===== src/rtl/lagarto_plic_gateway.sv =====
// Per-source interrupt gateway: synchronizes raw IRQ lines and holds each source
// as a single request until the PLIC core has claimed and then completed it.
module lagarto_plic_gateway #(
    parameter int NUM_SOURCES    = 2,
    parameter int MAX_EDGE_COUNT = 3,
    parameter int ID_WIDTH       = 64   // MXLEN of the Lagarto core
) (
    input  logic                   clk_i,
    input  logic                   rstn_i,
    input  logic [NUM_SOURCES-1:0] irq_src_i,
    input  logic [NUM_SOURCES-1:0] edge_sel_i,
    input  logic                   claim_valid_i,
    input  logic [ID_WIDTH-1:0]    claim_id_i,
    input  logic                   complete_valid_i,
    input  logic [ID_WIDTH-1:0]    complete_id_i,
    output logic [NUM_SOURCES-1:0] pending_o,
    output logic [NUM_SOURCES-1:0] in_service_o
);

    localparam int CNT_W = $clog2(MAX_EDGE_COUNT + 1);

    typedef enum logic [1:0] {
        IDLE       = 2'd0,
        PENDING    = 2'd1,
        IN_SERVICE = 2'd2
    } state_t;

    logic [NUM_SOURCES-1:0] sync1_reg, sync2_reg, sync3_reg;

    // sync3 trails sync2 by one cycle so a rising edge shows up as sync2 & ~sync3
    always_ff @(posedge clk_i or negedge rstn_i) begin
        if (!rstn_i) begin
            sync1_reg <= '0;
            sync2_reg <= '0;
            sync3_reg <= '0;
        end else begin
            sync1_reg <= irq_src_i;
            sync2_reg <= sync1_reg;
            sync3_reg <= sync2_reg;
        end
    end

    genvar gi;
    generate
        for (gi = 0; gi < NUM_SOURCES; gi++) begin : g_src
            state_t            state_reg, state_next;
            logic [CNT_W-1:0]  cnt_reg, cnt_next;
            logic              rise;
            logic              lvl;
            logic              claim_hit;
            logic              complete_hit;
            logic              cnt_full;

            assign lvl          = sync2_reg[gi];
            assign rise         = sync2_reg[gi] & ~sync3_reg[gi];
            assign claim_hit    = claim_valid_i    && (claim_id_i    == ID_WIDTH'(gi + 1));
            assign complete_hit = complete_valid_i && (complete_id_i == ID_WIDTH'(gi + 1));
            assign cnt_full     = (cnt_reg == CNT_W'(MAX_EDGE_COUNT));

            always_ff @(posedge clk_i or negedge rstn_i) begin
                if (!rstn_i) begin
                    state_reg <= IDLE;
                    cnt_reg   <= '0;
                end else begin
                    state_reg <= state_next;
                    cnt_reg   <= cnt_next;
                end
            end

            always_comb begin
                state_next = state_reg;
                cnt_next   = cnt_reg;
                case (state_reg)
                    IDLE: begin
                        if (edge_sel_i[gi]) begin
                            // A fresh edge wins; a queued edge is consumed only when no new one arrives
                            if (rise || cnt_reg != '0)
                                state_next = PENDING;
                            if (!rise && cnt_reg != '0)
                                cnt_next = cnt_reg - CNT_W'(1);
                        end else if (lvl) begin
                            state_next = PENDING;
                        end
                    end
                    PENDING: begin
                        if (claim_hit)
                            state_next = IN_SERVICE;
                        if (rise && !cnt_full)
                            cnt_next = cnt_reg + CNT_W'(1);
                    end
                    IN_SERVICE: begin
                        if (complete_hit)
                            state_next = IDLE;
                        if (rise && !cnt_full)
                            cnt_next = cnt_reg + CNT_W'(1);
                    end
                    default: begin
                        state_next = IDLE;
                        cnt_next   = '0;
                    end
                endcase
                if (!edge_sel_i[gi])
                    cnt_next = '0;
            end

            assign pending_o[gi]    = (state_reg == PENDING);
            assign in_service_o[gi] = (state_reg == IN_SERVICE);
        end
    endgenerate

endmodule


===== config.mk =====
export PLATFORM = asap7
export DESIGN_NAME = lagarto_plic_gateway
export DESIGN_NICKNAME = d
export VERILOG_FILES = /design/src/rtl/lagarto_plic_gateway.sv
export SDC_FILE = /design/constraint.sdc
export NUM_CORES = 1
export LEC_CHECK = 0
export BUFFER_PORTS_ARGS = -buffer_cell BUFx4_ASAP7_75t_R
export CORE_MARGIN = 0.5
export CORE_UTILIZATION = 38
export CORNER = TC
export DETAILED_ROUTE_END_ITERATION = 10
export PLACE_DENSITY = 0.95
export SYNTH_ARGS = -nofsm -noshare
export SYNTH_HDL_FRONTEND = slang
export SYNTH_SLANG_ARGS = --single-unit

===== constraint.sdc =====
# times in ps, capacitances in fF
create_clock -name clk_i -period 620 [get_ports clk_i]
set_clock_uncertainty 20 [all_clocks]
set_input_delay 31 -clock clk_i [delete_from_list [all_inputs] [get_ports clk_i]]
set_output_delay 31 -clock clk_i [all_outputs]
set_load 5 [all_outputs]

==> results of run 1 <==
-- worst reg2reg max path: stages (launching register included) --
cell,delay (ps)
DFFASRHQNx1,58
INVx1,21
NAND2x1,32
XNOR2x2,42
AOI211x1,14
OA21x2,23
-- where the power goes --
| part | internal (mW) | switching, mW | total, mW | leakage, nW |
|---|---|---|---|---|
| registers | 0.0192 | 0.000503 | 0.0197 | 2.35 |
| clock network | 0.00501 | 0.00780 | 0.0128 | 0.205 |
| logic | 0.0221 | 0.00674 | 0.0288 | 24.9 |
| total | 0.0463 | 0.0150 | 0.0614 | 27.5 |
-- worst paths after layout --
kind	start	to
setup reg to reg	sync2_reg[0]	g_src[0].cnt_reg[0]
setup / recovery	g_src[1].state_reg[0]	pending_o[1]
hold reg to reg	sync1_reg[0]	sync2_reg[0]
min in group clk_i	irq_src_i[0]	sync1_reg[0]
max in group asynchronous	rstn_i	g_src[0].state_reg[1]
hold / removal	rstn_i	g_src[0].cnt_reg[0]
-- cells in the mapped netlist --
cell         instances
XNOR2x2              1
AND4x1               1
NOR3x1               2
AO221x1              2
OR3x1                1
AOI211x1             4
AOI221x1             1
AND3x1               3
AO22x2               2
BUFx2                2
AOI21x1              1
OR4x1               24
OR2x2                2
OR5x1               14
AND2x2               6
OAI21x1              2
TIEHIx1              1
INVx1               19
NAND2x1              2
OA21x2               3
AO21x1               6
DFFASRHQNx1         14
-- cells by family (layout without fill, tap and decap cells) --
family | count (synthesis) | count (layout) | synth area share
XOR/XNOR | 1 | 1 | 0.0108
AND/OR/NAND/NOR | 55 | 55 | 0.385
other | 1 | 14 | 0.00294
AO/OA/AOI/OAI | 21 | 21 | 0.179
flip-flops | 14 | 14 | 0.357
buffers and inverters | 21 | 167 | 0.0656
-- cell type report --
cell class	count	area (µm²)
repair buffers	145	14.6
multi-input cells	77	8.56
fillers	186	7.07
flip-flops and latches	14	5.31
well taps	46	1.34
inverters	19	0.831
tie cells	14	0.612
clock buffers	3	0.219
-- metal layers --
layer	vias to the layer above	wire [µm]	track usage
M7	-	0	0
M6	0	0	0
M5	0	49	0.0619
M4	86	72	0.0855
M3	196	228	0.241
M2	860	135	0.214
M1	752	-	-
==> results.toml, run 1 <==
[outcome]
status = "complete, no violations"

[setup_path]
max_stage_delay_ps = 75
r2r_slack_ps = 396
worstPathRequired_ps = 569
crit_slowest_cell = "DFFASRHQNx1"
cp.arrival_ps = 199
cp-end-kind = "output port"
path_buf_inv = 2
crit_cells = 3
reg2reg_depth = 5
cp_max_fo = 5
setup.worst_path.start_class = "flop"
critPathKind = "flop to output port"
critical_path.cell_chain = "INVx1 -> AND2x2 -> BUFx4"
crit_family = "flip-flops"

[clock_network]
cts_inserted_buffers = 3
clk_pin_slew_ps = 23
cts_root_buf = "BUFx2"
clock_sinks = 14
htree_levels = 1
clock_latency_ps = 42
cts_tree = "built"
cts_buffer_depth = 2
ctsResizeCount = 0
cts_setup_buffers = 0
postCtsHoldBufs = 6

[run]
maxCapViolCount = 0

[global_routing]
grt_use_total = 0.122
grt_max_degree = 15
grt_pass1_vias = 2078
globalRoute.totalOverflow = 0
grt_first_pass_wirelength_um = 794

[die]
core-area_um2 = 38.6
die_w_um = 7.26
rows = 23
die_y_um = 7.26
start_util = 0.386
io_pins = 140
die_area_um2 = 52.7

[finish]
final_area_um2 = 31.5
area_delta_synth_final_pct = 112
fin_util = 0.817
antenna_cells = 0
finalNetCount = 410
final_common_cell = "BUFx4"
layout_common_cells = "BUFx4, OR4x1, INVx1"
layout.cells.non_filler = 318
drive_gt1_frac = 0.596

[drt]
ant_nets = 0
drt-total-wl_um = 485
vias_per_cell = 5.96
drcViolationCount = 0
wire_per_inst_um = 1.53
firstDrtPassIters = 2
vias = 1894
dr.first_iter.drc_count = 22

[sta]
hold_viol_final = 0
rsz0062_at_grt = "false"
tns_ps = 0
finalCriticalPeriod_ps = 250
slew_headroom = 0.812
tightest_slew_ps = 60.1
finalMaxSlewViolations = 0
worst_hold_slack_ps = 6.34
setup_viol = 0
fin_crit_sh = 0.404
fmax_mhz = 4000
fin_ws_ps = 370

[logic_synthesis]
synth-seq-area-share = 0.357
avgSynthCellArea_um2 = 0.132
synthCells = 113
ys_ff_latch = 14
ys_top_cells_by_area = "DFFASRHQNx1, OR4x1, OR5x1, INVx1, AOI211x1"
synth.distinct_cells = 22
synth_warnings = 1
netlist.top_cell.by_area = "DFFASRHQNx1"
synth_top_cell_area_share = 0.357
netlist_area_um2 = 14.9

[place]
gp_congestion = 0.615
hpwl_um = 465
placed_cells = 309
post_dp_cell_area_um2 = 30.8
dpl_worst_slack_ps = 344
portBuffers = 139

[power]
power_density_mw_per_mm2 = 1950
leakage_nw = 27.5
finalPower_uw = 61.4
ir_worst_vdd_uv = 776

[worst_hold_path]
holdCritPathClass = "input port to asynchronous set/reset pin"
(Power assumes the default switching activity.)
==> inputs of run 2 (changes only) <==
CORE_UTILIZATION = 32   (was 38)
PLACE_DENSITY = 0.9   (was 0.95)
clock period = 210 ps   (was 620 ps; I/O delays follow)
==> run 2 against run 1 <==
  * The run now ends with negative setup slack unresolved
  * Sequential share of layout area is 1.1 points lower
  * Sequential power grew to 2.9 times the previous value
  * Via count is 3.5% higher
  * Global-route usage is 1.5 points lower
  * First-iteration DRC count is 9.1% higher
==> results.toml, run 2 (synthesis gave the netlist of run 1 again) <==
[drt]
drt-total-wl_um = 518
firstDrtPassIters = 3
wire_per_inst_um = 1.52
dr.first_iter.drc_count = 24
vias_per_cell = 5.75
vias = 1960
ant_nets = 0
drcViolationCount = 0

[die]
die_y_um = 7.82
die_w_um = 7.82
io_pins = 140
start_util = 0.327
die_area_um2 = 61.2
rows = 25
core-area_um2 = 45.6

[clock_network]
clock_sinks = 14
clock_latency_ps = 43
cts_tree = "built"
cts_inserted_buffers = 3
cts_buffer_depth = 2
clk_pin_slew_ps = 26
htree_levels = 1
cts_root_buf = "BUFx2"

[outcome]
failed_checks = "negative setup slack"
status = "complete, but fails checks"

[finish]
finalNetCount = 428
area_delta_synth_final_pct = 126
antenna_cells = 0
final_common_cell = "BUFx4"
layout_common_cells = "BUFx4, OR4x1, INVx1, BUFx2"
drive_gt1_frac = 0.636

[setup_path]
cp-end-kind = "output port"
cp_max_fo = 4
critPathKind = "flop to output port"
worstPathRequired_ps = 180
worstReg2RegStart = "g_src[0].state_reg[0]"
setup.worst_path.start = "g_src[1].state_reg[1]"
setup.worst_path.start_class = "flop"
r2r_slack_ps = -0.5
cp.arrival_ps = 181

[power]
leakage_nw = 31.5
ir_worst_vdd_uv = 1840
finalPower_uw = 203
power_density_mw_per_mm2 = 6040

[place]
portBuffers = 139
gp_congestion = 0.595
hpwl_um = 476
dpl_worst_slack_ps = -35.3

[sta]
finalMaxSlewViolations = 0
finalCriticalPeriod_ps = 212
hold_viol_final = 0
tightest_slew_ps = 59.3
rsz0062_at_grt = "true"
tns_ps = -2.19
setup_viol = 2
slew_headroom = 0.815
fin_crit_sh = 1.01
fmax_mhz = 4720
fin_ws_ps = -1.68

[global_routing]
grt_max_degree = 15
grt_pass1_vias = 2240
grt_first_pass_wirelength_um = 819
grt_use_total = 0.107
globalRoute.totalOverflow = 0

[worst_hold_path]
holdCritPathClass = "input port to flop"
hold_start = "irq_src_i[0]"

[run]
maxCapViolCount = 0
## run 2: cell count changes in the layout (fill, tap and decap cells not counted)
cell,change
BUFx4,-4
BUFx6f,+5
INVx2,+4
BUFx3,+11
INVx1,-4
AND2x2,-1
AND2x4,+1
BUFx2,+6
BUFx8,+1
## run 2: per-layer routing
metal,global-route usage,up-vias,share of wire,routed length (µm)
M1,-,789,-,-
M2,0.186,900,0.28,145
M3,0.216,191,0.46,240
M4,0.0744,80,0.16,81
M5,0.0486,0,0.098,51
M6,0,0,0,0
M7,0,-,0,0
## run 2: path summary, 6_finish.rpt
check	to	cells past startpoint
min reg2reg	sync2_reg[1]	1
min	sync1_reg[0]	4
max reg2reg	g_src[0].cnt_reg[1]	4
max	in_service_o[1]	3
max in group asynchronous	sync1_reg[0]	5
min in group asynchronous	sync3_reg[1]	5
## run 2: worst max-delay path: stages (launching register included)
cell,delay (ps)
DFFASRHQNx1,78
INVx2,16
AND2x2,24
BUFx6f,20
## run 2: what timing repair did
action / CTS / global route
pin swaps: 0 / 3
hold buffers: 11 / 1
endpoints found under the setup margin: 4 / 6
hold endpoints to repair: 19 / 8
setup buffers: 4 / 4
gates resized for setup: 9 / 5
## run 2: layout make-up
cell class / count / area (µm²)
tap: 50 / 1.46
clock buffer: 4 / 0.394
sequential: 14 / 5.31
inverter: 19 / 0.889
timing repair buffer: 163 / 16.3
multi-input combinational: 77 / 8.62
fill: 217 / 11.9
tie: 14 / 0.612
## run 2: power by group
group | switching, mW | leakage, nW | total (mW) | internal, mW
clock | 0.0256 | 0.443 | 0.0561 | 0.0305
sequential | 0.00119 | 2.35 | 0.0578 | 0.0566
combinational | 0.0210 | 28.7 | 0.0892 | 0.0681
## run 2: stage by stage
stage | util | instances | instance area (µm²) | hold slack (ps)
after global routing | 0.738 | 341 | 33.6 | 1.49
after detailed placement | 0.687 | 317 | 31.3 | -3.08
after global placement | 0.687 | 317 | 31.3 | -3.25
final | 0.738 | 341 | 33.6 | 4.24
after floorplan | - | 126 | 15.5 | -30.7
after CTS | 0.724 | 336 | 33.0 | 0.112
